**src/rtl/hazard_ctrl.sv**
```systemverilog
// -----------------------------------------------------------------------------
// hazard_ctrl
//
// Pipeline hazard controller for the 5-stage MIPS core. Detects load-use,
// branch-operand and HI/LO (mult/div) occupancy hazards and drives the PC,
// IF/ID hold and ID/EX bubble controls. A small two-state tracker counts down
// the EX occupancy of one multi-cycle mult/div.
//
// Parameters
//   REG_AW     register-address width (default 5)
//   MD_CYCLES  mult/div occupancy in cycles, 1..255 (default 32)
//
// Ports
//   clk, rst             clock; asynchronous active-high reset
//   rs_id, rt_id         source fields of the ID instruction
//   use_rs_id, use_rt_id ID instruction actually reads rs / rt
//   branch_id            ID instruction is a branch resolved in ID
//   md_use_id            ID instruction touches HI/LO or the md unit
//   regwr_ex, memrd_ex   EX instruction writes a register / is a load
//   wreg_ex              EX destination register
//   memrd_mem, wreg_mem  MEM instruction is a load / its destination
//   md_start_ex          a mult/div is valid in EX this cycle
//   stall_if             hold the PC
//   stall_id             hold the IF/ID register
//   flush_ex             clear ID/EX (insert bubble)
//   md_busy              HI/LO unit occupied (registered)
//   stall_cycles         (HAZ_PERF_CNT_EN only) saturating count of stall cycles
//
// Optional feature: define HAZ_PERF_CNT_EN to add the stall_cycles counter.
// -----------------------------------------------------------------------------
module hazard_ctrl #(
    parameter int REG_AW    = 5,
    parameter int MD_CYCLES = 32
) (
    input  logic              clk,
    input  logic              rst,
    input  logic [REG_AW-1:0] rs_id,
    input  logic [REG_AW-1:0] rt_id,
    input  logic              use_rs_id,
    input  logic              use_rt_id,
    input  logic              branch_id,
    input  logic              md_use_id,
    input  logic              regwr_ex,
    input  logic              memrd_ex,
    input  logic [REG_AW-1:0] wreg_ex,
    input  logic              memrd_mem,
    input  logic [REG_AW-1:0] wreg_mem,
    input  logic              md_start_ex,
    output logic              stall_if,
    output logic              stall_id,
    output logic              flush_ex,
    output logic              md_busy
`ifdef HAZ_PERF_CNT_EN
    ,
    output logic [31:0]       stall_cycles
`endif
);

    localparam int CW = $clog2(MD_CYCLES + 1);
    localparam logic [CW-1:0] MD_LOAD = CW'(MD_CYCLES);

    typedef enum logic {
        MD_IDLE = 1'b0,
        MD_BUSY = 1'b1
    } md_state_t;

    md_state_t     state, state_nxt;
    logic [CW-1:0] md_cnt, md_cnt_nxt;

    logic hit_ex, hit_mem;
    logic lw_stall, br_stall, md_stall, stall;

    // Source match against a destination; $0 is never a hazard source.
    function automatic logic hit(input logic [REG_AW-1:0] w,
                                 input logic [REG_AW-1:0] rs,
                                 input logic [REG_AW-1:0] rt,
                                 input logic              urs,
                                 input logic              urt);
        return (w != '0) && ((urs && (rs == w)) || (urt && (rt == w)));
    endfunction

    assign hit_ex  = hit(wreg_ex,  rs_id, rt_id, use_rs_id, use_rt_id);
    assign hit_mem = hit(wreg_mem, rs_id, rt_id, use_rs_id, use_rt_id);

    assign lw_stall = memrd_ex & regwr_ex & hit_ex;
    // ALU results in MEM are forwarded to the ID comparator; only a load in
    // MEM (data not yet back) holds a branch.
    assign br_stall = branch_id & ((regwr_ex & hit_ex) | (memrd_mem & hit_mem));
    // A starting mult/div already occupies HI/LO for a dependant in ID.
    assign md_stall = md_use_id & (md_busy | md_start_ex);

    assign stall    = lw_stall | br_stall | md_stall;
    assign stall_if = stall & ~rst;
    assign stall_id = stall & ~rst;
    assign flush_ex = stall & ~rst;

    // md occupancy tracker: state register
    always_ff @(posedge clk or posedge rst) begin
        if (rst) begin
            state  <= MD_IDLE;
            md_cnt <= '0;
        end else begin
            state  <= state_nxt;
            md_cnt <= md_cnt_nxt;
        end
    end

    // md occupancy tracker: next state. A start seen while BUSY (including the
    // final 1->0 cycle) is dropped; the ID-side stall prevents that in
    // well-formed code.
    always_comb begin
        state_nxt  = state;
        md_cnt_nxt = md_cnt;
        case (state)
            MD_IDLE: begin
                if (md_start_ex) begin
                    md_cnt_nxt = MD_LOAD;
                    state_nxt  = MD_BUSY;
                end
            end
            MD_BUSY: begin
                md_cnt_nxt = md_cnt - CW'(1);
                if (md_cnt == CW'(1))
                    state_nxt = MD_IDLE;
            end
            default: begin
                state_nxt  = MD_IDLE;
                md_cnt_nxt = '0;
            end
        endcase
    end

    assign md_busy = (state == MD_BUSY);

`ifdef HAZ_PERF_CNT_EN
    always_ff @(posedge clk or posedge rst) begin
        if (rst)
            stall_cycles <= '0;
        else if (stall_if && (stall_cycles != 32'hFFFF_FFFF))
            stall_cycles <= stall_cycles + 32'd1;
    end
`endif

endmodule

```
**config.mk**
```make
export PLATFORM = asap7
export DESIGN_NAME = hazard_ctrl
export DESIGN_NICKNAME = d
export VERILOG_FILES = /design/src/rtl/hazard_ctrl.sv
export SDC_FILE = /design/constraint.sdc
export NUM_CORES = 1
export LEC_CHECK = 0
export ABC_AREA = 1
export ABC_CLOCK_PERIOD_IN_PS = 170
export BUFFER_PORTS_ARGS = -buffer_cell BUFx2_ASAP7_75t_R
export CORE_MARGIN = 1
export CORE_UTILIZATION = 51
export CORNER = BC
export CTS_BUF_LIST = BUFx2_ASAP7_75t_R BUFx4_ASAP7_75t_R BUFx8_ASAP7_75t_R
export CTS_CLUSTER_SIZE = 30
export DETAILED_ROUTE_END_ITERATION = 8
export GPL_ROUTABILITY_DRIVEN = 0
export GPL_TIMING_DRIVEN = 0
export PLACE_DENSITY = 0.82
export SLEW_MARGIN = 20
export SYNTH_ARGS = -nofsm -noshare
export SYNTH_HDL_FRONTEND = slang
export SYNTH_SLANG_ARGS = --single-unit
```
**constraint.sdc**
```tcl
# times in ps, capacitances in fF
create_clock -name clk -period 170 [get_ports clk]
set_clock_uncertainty 5 [all_clocks]
set_input_delay 8.5 -clock clk [delete_from_list [all_inputs] [get_ports clk]]
set_output_delay 8.5 -clock clk [all_outputs]
set_load 5 [all_outputs]
```
==> results.sh, run 1 <==
export IMPL_fillers=122
export IMPL_relSlewSlack_pct=86.62
export IMPL_fin_nets=167
export IMPL_comb_power_share_pct=54.8
export IMPL_first_pass_iters=2
export IMPL_ios=34
export IMPL_tns_ps=0
export IMPL_clock_tree_root_cell="BUFx2"
export IMPL_htreeDepth=1
export IMPL_drc_errors=0
export IMPL_seq_area_frac_synth_pct=22.86
export IMPL_ys_ff_latch=7
export IMPL_numCtsBuffers=3
export IMPL_first_iter_violations=10
export IMPL_status="completed"
export IMPL_p_clk_share_pct=12.8
export IMPL_swShare_pct=38.94
export IMPL_p_leak_nw=9.676
export IMPL_cts_sinks=7
export IMPL_switching_power_uw=166.3
export IMPL_internal_power_uw=260.9
export IMPL_gr_total_overflow=0
export IMPL_clock_latency_ps=28
export IMPL_dp_hpwl_um=193.6
export IMPL_grt_max_degree=9
export IMPL_crit_type="reg -> out"
export IMPL_cts_tree="done"
export IMPL_synth_cell_types=20
export IMPL_netlist_area_um2=11.61
export IMPL_drive_gt1_share_pct=52.94
export IMPL_track_usage_pct=6.664
export IMPL_vias=928
export IMPL_worstSetupStartpointType="flop"
export IMPL_post_route_period_util_pct=96.34
export IMPL_place_ws_ps=15.31
export IMPL_ant_nets=0
export IMPL_p_per_area_mw_per_mm2=26930
export IMPL_maxSlewViolCount=0
export IMPL_pwr_share_seq_pct=32.4
export IMPL_endpoint_kind="primary output"
export IMPL_die_x_um=6.770
export IMPL_vias_per_cell=5.459
export IMPL_antenna_cells=0
export IMPL_rsz0062_at_grt="false"
export IMPL_finalPower_uw=427.2
export IMPL_cp_max_fo=8
export IMPL_period_needed_ps=163.8
export IMPL_synth_warnings=1
export IMPL_grt_pass1_vias=990
export IMPL_tightest_slew_ps=42.82
export IMPL_wl_um=216
export IMPL_dieArea_um2=45.83
export IMPL_hold_viol=0
export IMPL_cts_repair_resized=0
export IMPL_syn_avg_cell_area_um2=0.1304
export IMPL_cp_arrival_ps=150
export IMPL_grt_pass1_wl_um=376
export IMPL_num_rows=17
export IMPL_die_h_um=6.770
export IMPL_start_util_pct=53.82
export IMPL_core_area_um2=21.56
export IMPL_ir_drop_mv=10.82
export IMPL_layout_setup_ws_ps=6.229
export IMPL_hp_class="in -> reg"
export IMPL_fmax_ghz=6.106
export IMPL_cap_viol_max_count=0
export IMPL_timing_critical_path_required_ps=157
export IMPL_area_growth_pct=36.68
export IMPL_cts_buffer_depth=2
export IMPL_routedWlPerCell_um=1.271
export IMPL_path_clk_slew_ps=11
export IMPL_setup_viol=0
export IMPL_io_buffers=33
export IMPL_synthCells=89
## worst max-delay path, stage by stage (launching register included)
cell,delay (ps)
DFFASRHQNx1,52
INVx5,14
OAI21x1,9
AOI21x1,12
BUFx2,15
BUFx2,19
## placed cells by master, fill, tap and decap left out
master | Yosys | routed
AND2x2 | 4 | 4
OR2x2 | 1 | 1
OA21x2 | 1 | 1
INVx5 | 1 | 1
BUFx2 | 2 | 42
AO21x1 | 6 | 6
OAI21x1 | 5 | 5
TIEHIx1 | 1 | 7
OR4x2 | 1 | 1
DFFASRHQNx1 | 7 | 7
AND3x1 | 4 | 4
XOR2x2 | 20 | 20
AOI21x1 | 4 | 4
NAND2x1 | 2 | 2
OR4x1 | 1 | 1
INVx1 | 7 | 7
NOR2x2 | 1 | 1
NAND3x1 | 4 | 4
AND4x1 | 1 | 1
NOR2x1 | 16 | 16
BUFx3 | 0 | 1
## cell type report
cell class	count	area (um2)	area share [%]
Tie cell	7	0.3062	1.930
Multi-Input combinational cell	71	8.354	52.67
Clock buffer	4	0.2916	1.838
Timing Repair Buffer	37	2.712	17.10
Tap cell	34	0.9914	6.250
Buffer	2	0.1458	0.9191
Inverter	8	0.4082	2.574
Sequential cell	7	2.654	16.73
## power by group through the flow
stage | Clock [mW] | Combinational [mW] | Sequential [mW]
floorplan | 0 | 0.187 | 0.136
global placement | 0 | 0.222 | 0.140
detailed placement | 0 | 0.225 | 0.141
CTS | 0.0553 | 0.234 | 0.138
global route | 0.0574 | 0.245 | 0.140
finish | 0.0547 | 0.234 | 0.138
## metal layers
metal	GRT usage [%]	share of wire, %	vias up	wire [um]
M7	0	0	-	0
M6	0	0	0	0
M5	2.759	8.8	0	19
M4	4.139	12	22	25
M3	12.97	45	61	98
M2	12.93	34	473	73
M1	-	-	372	-
## final timing paths
check	depth (start not counted)	slack, ps	start	end
worst min-delay path	4	8	md_start_ex	md_busy
worst max register to register	4	17	md_cnt[1]	md_cnt[5]
max in group asynchronous	4	140	rst	md_cnt[3]
worst min register to register	2	48	md_cnt[0]	md_cnt[1]
worst max-delay path	5	6	md_busy	stall_if
min in group asynchronous	4	9	rst	md_cnt[5]
## synth_stat cells, drive strengths merged
master     instances  area share (%)
AND2               4             3.0
AND3               4             3.0
AND4               1            0.88
AO21               6             4.5
AOI21              4             4.0
BUF                2             1.3
DFFASRHQN          7              23
INV                8             3.5
NAND2              2             1.5
NAND3              4             5.5
NOR2              17              13
OA21               1            0.88
OAI21              5             5.0
OR2                1            0.75
OR4                2             1.9
TIEHI              1            0.38
XOR2              20              28
## kinds of logic (layout without fill, tap and decap cells)
kind of cell,Yosys count,in the layout,synth area share (%)
compound gates,16,16,14.45
xor+xnor,20,20,27.64
buf+inv,10,51,4.774
flops,7,7,22.86
other cells,1,7,0.3769
simple gates,35,35,29.90
## state kept, by name (all words and copies together), names as in the netlist
signal	cells
md_busy	1
md_cnt	6
## stage by stage
stage          cell area (um2)  std cells  utilization (%)  hold WS, ps
2_1_floorplan            11.87         95                -       0.9427
3_3_place_gp             15.27        162            70.79        13.66
4_1_cts                  15.86        170            73.56        6.974
5_1_grt                  15.86        170            73.56        8.591
3_5_place_dp             15.27        162            70.79        13.85
6_report                 15.86        170            73.56        8.464
## timing repair
| action | 4_1_cts | 5_1_grt |
|---|---|---|
| hold endpoints to repair | 8 | 0 |
| setup buffers | 1 | 0 |
| hold buffers | 3 | 0 |
| endpoints found under the setup margin | 2 | 0 |
No activity file was read; power rests on OpenSTA's default activity.
==> run 2: changes to the inputs <==
Settings changed: CTS_CLUSTER_SIZE 30 to not set, PLACE_DENSITY 0.82 to not set, PLACE_DENSITY_LB_ADDON set to 0.3.
==> results.sh, run 2 (synthesized netlist as in run 1, its figures left out) <==
export IMPL_status="completed"
export IMPL_tns_ps=0
export IMPL_num_rows=17
export IMPL_setup_viol=0
export IMPL_hold_viol=0
export IMPL_first_pass_iters=2
export IMPL_tightest_slew_ps=45.10
export IMPL_numCtsBuffers=3
export IMPL_dp_hpwl_um=209.5
export IMPL_cts_sinks=7
export IMPL_hold_path_end="md_busy"
export IMPL_fillers=119
export IMPL_holdPathStages=4
export IMPL_drive_gt1_share_pct=53.28
export IMPL_min_from="md_start_ex"
export IMPL_fmax_ghz=6.301
export IMPL_dp_cells=162
export IMPL_grt_max_degree=9
export IMPL_clock_tree_root_cell="BUFx2"
export IMPL_crit_type="reg -> out"
export IMPL_endpoint_kind="primary output"
export IMPL_timing_critical_path_required_ps=157
export IMPL_final_cell_mix="42 x BUFx2, 20 x XOR2x2, 16 x NOR2x1"
export IMPL_io_buffers=33
export IMPL_slowest_delay_ps=53
export IMPL_ir_drop_mv=9.548
export IMPL_worstSetupStartpointType="flop"
export IMPL_multiInputGateArea_um2=8.354
export IMPL_clock_latency_ps=28
export IMPL_wl_um=236
export IMPL_ff2ff_setup_slack_ps=19
export IMPL_grt_pass1_wl_um=387
export IMPL_path_common_cell="BUFx2"
export IMPL_ios=34
export IMPL_core_area_um2=21.56
export IMPL_die_h_um=6.770
export IMPL_layout_setup_ws_ps=11.29
export IMPL_cts_tree="done"
export IMPL_cts_repair_resized=0
export IMPL_worst_path_max_delay_cell="DFFASRHQNx1"
export IMPL_antenna_cells=0
export IMPL_top_register="md_cnt"
export IMPL_vias_per_cell=5.573
export IMPL_reg2reg_depth=4
export IMPL_vias=953
export IMPL_drc_errors=0
export IMPL_final_common_cell="BUFx2"
export IMPL_fin_nets=168
export IMPL_path_clk_slew_ps=11
export IMPL_seq_area_um2=2.654
export IMPL_cts_buffer_depth=2
export IMPL_grt_pass1_vias=1011
export IMPL_dieArea_um2=45.83
export IMPL_period_needed_ps=158.7
export IMPL_rr_startpoint="md_cnt[1]"
export IMPL_routedWlPerCell_um=1.380
export IMPL_stdcell_count=171
export IMPL_cp_max_fo=3
export IMPL_first_iter_violations=7
export IMPL_hp_class="in -> reg"
export IMPL_maxSlewViolCount=0
export IMPL_gr_total_overflow=0
export IMPL_relSlewSlack_pct=85.91
export IMPL_htreeDepth=1
export IMPL_post_route_period_util_pct=93.36
export IMPL_crit_path_cell_trace="INVx5 -> OAI21x1 -> AOI21x1 -> BUFx2 -> BUFx2"
export IMPL_p_leak_nw=9.819
export IMPL_rsz0062_at_grt="false"
export IMPL_start_util_pct=53.82
export IMPL_cp_arrival_ps=145
export IMPL_reg2reg_to="md_cnt[5]"
export IMPL_cap_viol_max_count=0
export IMPL_p_per_area_mw_per_mm2=27030
export IMPL_area_growth_pct=37.43
export IMPL_place_ws_ps=15.55
export IMPL_ant_nets=0
export IMPL_die_x_um=6.770
export IMPL_largest_reg_flops=6
export IMPL_track_usage_pct=7.118
run 2: what timing repair did:
| item | 4_1_cts | 5_1_grt |
|---|---|---|
| hold buffers | 3 | 0 |
| endpoints found under the hold margin | 8 | 0 |
| setup buffers | 1 | 1 |
| endpoints found under the setup margin | 2 | 1 |
run 2: area by class of cell:
class / count / area share (%)
buffer: 2 / 0.9141
multi-input combinational: 71 / 52.38
sequential: 7 / 16.64
inverter: 8 / 2.559
tie: 7 / 1.920
tap: 34 / 6.216
timing repair buffer: 38 / 17.55
clock buffer: 4 / 1.828
run 2: worst max path at each step:
stage	from	to	slack [ps]	depth (start not counted)
after floorplan	md_busy	stall_id	25	4
after global placement	wreg_ex[4]	stall_if	16	9
after detailed placement	wreg_ex[4]	stall_id	16	9
after CTS	md_busy	stall_id	5	5
after global routing	md_busy	stall_id	6	5
final	md_busy	stall_if	11	5
run 2: per-layer routing:
| layer | GRT usage (%) | routed length [um] | vias to the layer above |
|---|---|---|---|
| M4 | 4.331 | 27 | 26 |
| M6 | 0 | 0 | 0 |
| M5 | 2.759 | 17 | 0 |
| M3 | 14.51 | 116 | 70 |
| M7 | 0 | 0 | - |
| M1 | - | - | 374 |
| M2 | 13.28 | 74 | 483 |
run 2: worst max-delay path, delay by kind of cell, from the launching register on:
| family | cells | cell delay [ps] |
|---|---|---|
| flops | 1 | 53 |
| buf+inv | 3 | 43 |
| compound gates | 2 | 20 |
run 2: metrics by stage:
| stage | total power [mW] | utilization [%] | hold slack [ps] | area [um2] |
|---|---|---|---|---|
| after floorplan | 0.3231 | - | 0.9427 | 11.87 |
| after global placement | 0.3619 | 70.79 | 13.71 | 15.27 |
| after detailed placement | 0.3667 | 70.79 | 14.24 | 15.27 |
| after CTS | 0.4273 | 73.56 | 6.290 | 15.86 |
| after global routing | 0.4473 | 73.97 | 8.646 | 15.95 |
| final | 0.4312 | 73.97 | 9.187 | 15.95 |
run 2: power by group:
part	total [mW]	internal (mW)	switching (mW)
registers	0.138	0.108	0.0300
clock network	0.0556	0.0310	0.0246
logic	0.238	0.125	0.113
total	0.431	0.264	0.167
==> run 3: changes to the inputs <==
Settings changed: REMOVE_ABC_BUFFERS set to 1.
==> results.sh, run 3 (synthesized netlist as in run 1, its figures left out) <==
export IMPL_first_pass_iters=2
export IMPL_ctsHoldBuffers=3
export IMPL_ant_nets=0
export IMPL_ir_drop_mv=10.01
export IMPL_place_ws_ps=22.00
export IMPL_cp_top_family="flip-flops"
export IMPL_p_leak_nw=9.490
export IMPL_dp_cells=160
export IMPL_cts_sinks=7
export IMPL_cp_max_fo=8
export IMPL_cap_viol_max_count=0
export IMPL_numCtsBuffers=3
export IMPL_maxSlewViolCount=0
export IMPL_htreeDepth=1
export IMPL_cp_arrival_ps=148
export IMPL_vias=906
export IMPL_cts_tree="done"
export IMPL_largest_reg_flops=6
export IMPL_m2Wirelength_um=72
export IMPL_m4_length_um=25
export IMPL_slowest_delay_ps=59
export IMPL_core_area_um2=21.56
export IMPL_status="completed"
export IMPL_grt_max_degree=9
export IMPL_num_rows=17
export IMPL_timing_critical_path_required_ps=157
export IMPL_min_from="md_start_ex"
export IMPL_track_usage_pct=6.848
export IMPL_hold_viol=0
export IMPL_die_x_um=6.770
export IMPL_relSlewSlack_pct=85.46
export IMPL_crit_start="md_busy"
export IMPL_vias_per_cell=5.425
export IMPL_area_growth_pct=34.67
export IMPL_hp_class="in -> reg"
export IMPL_tns_ps=0
export IMPL_dp_hpwl_um=202.5
export IMPL_routedWlPerCell_um=1.359
export IMPL_clock_latency_ps=28
export IMPL_layout_setup_ws_ps=8.678
export IMPL_final_cell_mix="40 x BUFx2, 20 x XOR2x2, 16 x NOR2x1"
export IMPL_setup_viol=0
export IMPL_io_buffers=33
export IMPL_crit_buf_inv=2
export IMPL_drive_gt1_share_pct=51.88
export IMPL_tightest_slew_ps=46.53
export IMPL_drc_errors=0
export IMPL_worst_path_max_delay_cell="DFFASRHQNx1"
export IMPL_worstSetupStartpointType="flop"
export IMPL_post_route_period_util_pct=94.90
export IMPL_fmax_ghz=6.199
export IMPL_dr_wl_m3_um=108
export IMPL_rsz0062_at_grt="false"
export IMPL_dieArea_um2=45.83
export IMPL_wl_um=227
export IMPL_crit_type="reg -> out"
export IMPL_fin_nets=164
export IMPL_antenna_cells=0
export IMPL_crit_path_cell_trace="INVx5 -> OAI21x1 -> AOI21x1 -> BUFx2"
export IMPL_grt_pass1_vias=978
export IMPL_p_per_area_mw_per_mm2=26910
export IMPL_die_h_um=6.770
export IMPL_cts_repair_resized=0
export IMPL_path_clk_slew_ps=11
export IMPL_start_util_pct=53.82
export IMPL_first_iter_violations=4
export IMPL_endpoint_kind="primary output"
export IMPL_clock_tree_root_cell="BUFx2"
export IMPL_cts_buffer_depth=2
export IMPL_gr_total_overflow=0
export IMPL_final_common_cell="BUFx2"
export IMPL_rr_startpoint="md_cnt[1]"
export IMPL_cts_setup_buffers=0
export IMPL_stdcell_count=167
export IMPL_ios=34
export IMPL_period_needed_ps=161.3
export IMPL_grt_pass1_wl_um=374
export IMPL_top_register="md_cnt"
-- run 3: changes by cell type in the layout (fill, tap and decap cells not counted), sizes merged --
cell  delta
BUF      -4
-- run 3: area by class of cell --
class	count	area, um2
Inverter	8	0.4082
Multi-Input combinational cell	71	8.354
Fill cell	125	5.934
Sequential cell	7	2.654
Clock buffer	4	0.2916
Timing Repair Buffer	36	2.624
Tap cell	34	0.9914
Tie cell	7	0.3062
-- run 3: per-layer routing --
| metal | global-route usage (%) | vias up | part of all wire [%] |
|---|---|---|---|
| M3 | 13.19 | 53 | 48 |
| M2 | 13.18 | 464 | 32 |
| M1 | - | 366 | - |
| M5 | 2.956 | 0 | 8.8 |
| M6 | 0 | 0 | 0 |
| M4 | 4.427 | 23 | 11 |
| M7 | 0 | - | 0 |
-- run 3: worst reg2reg max path, stage by stage (launching register included) --
cell and delay (ps):
DFFASRHQNx1 48, AND2x2 20, AND3x1 20, AND3x1 25
OA21x2 20
-- run 3: where the power goes --
part	leakage [nW]	total [mW]	internal [mW]	switching, mW
logic	8.48	0.227	0.118	0.109
clock network	0.174	0.0541	0.0309	0.0232
registers	0.834	0.140	0.108	0.0318
-- run 3: worst paths after layout --
check / slack (ps) / to / cells past startpoint
setup / recovery: 9 / flush_ex / 4
hold / removal: 9 / md_busy / 4
setup reg to reg: 19 / md_cnt[5] / 4
hold reg to reg: 48 / md_cnt[1] / 2
max in group asynchronous: 139 / md_cnt[1] / 4
min in group asynchronous: 10 / md_busy / 4
-- run 3: per-stage QoR --
| step | hold WS, ps | util [%] | instance area [um2] | power, mW |
|---|---|---|---|---|
| floorplan | 0.9427 | - | 11.72 | 0.3215 |
| global placement | 13.72 | 70.11 | 15.12 | 0.3601 |
| detailed placement | 14.13 | 70.11 | 15.12 | 0.3645 |
| CTS | 7.814 | 72.48 | 15.63 | 0.4197 |
| global route | 9.415 | 72.48 | 15.63 | 0.4350 |
| finish | 8.653 | 72.48 | 15.63 | 0.4207 |
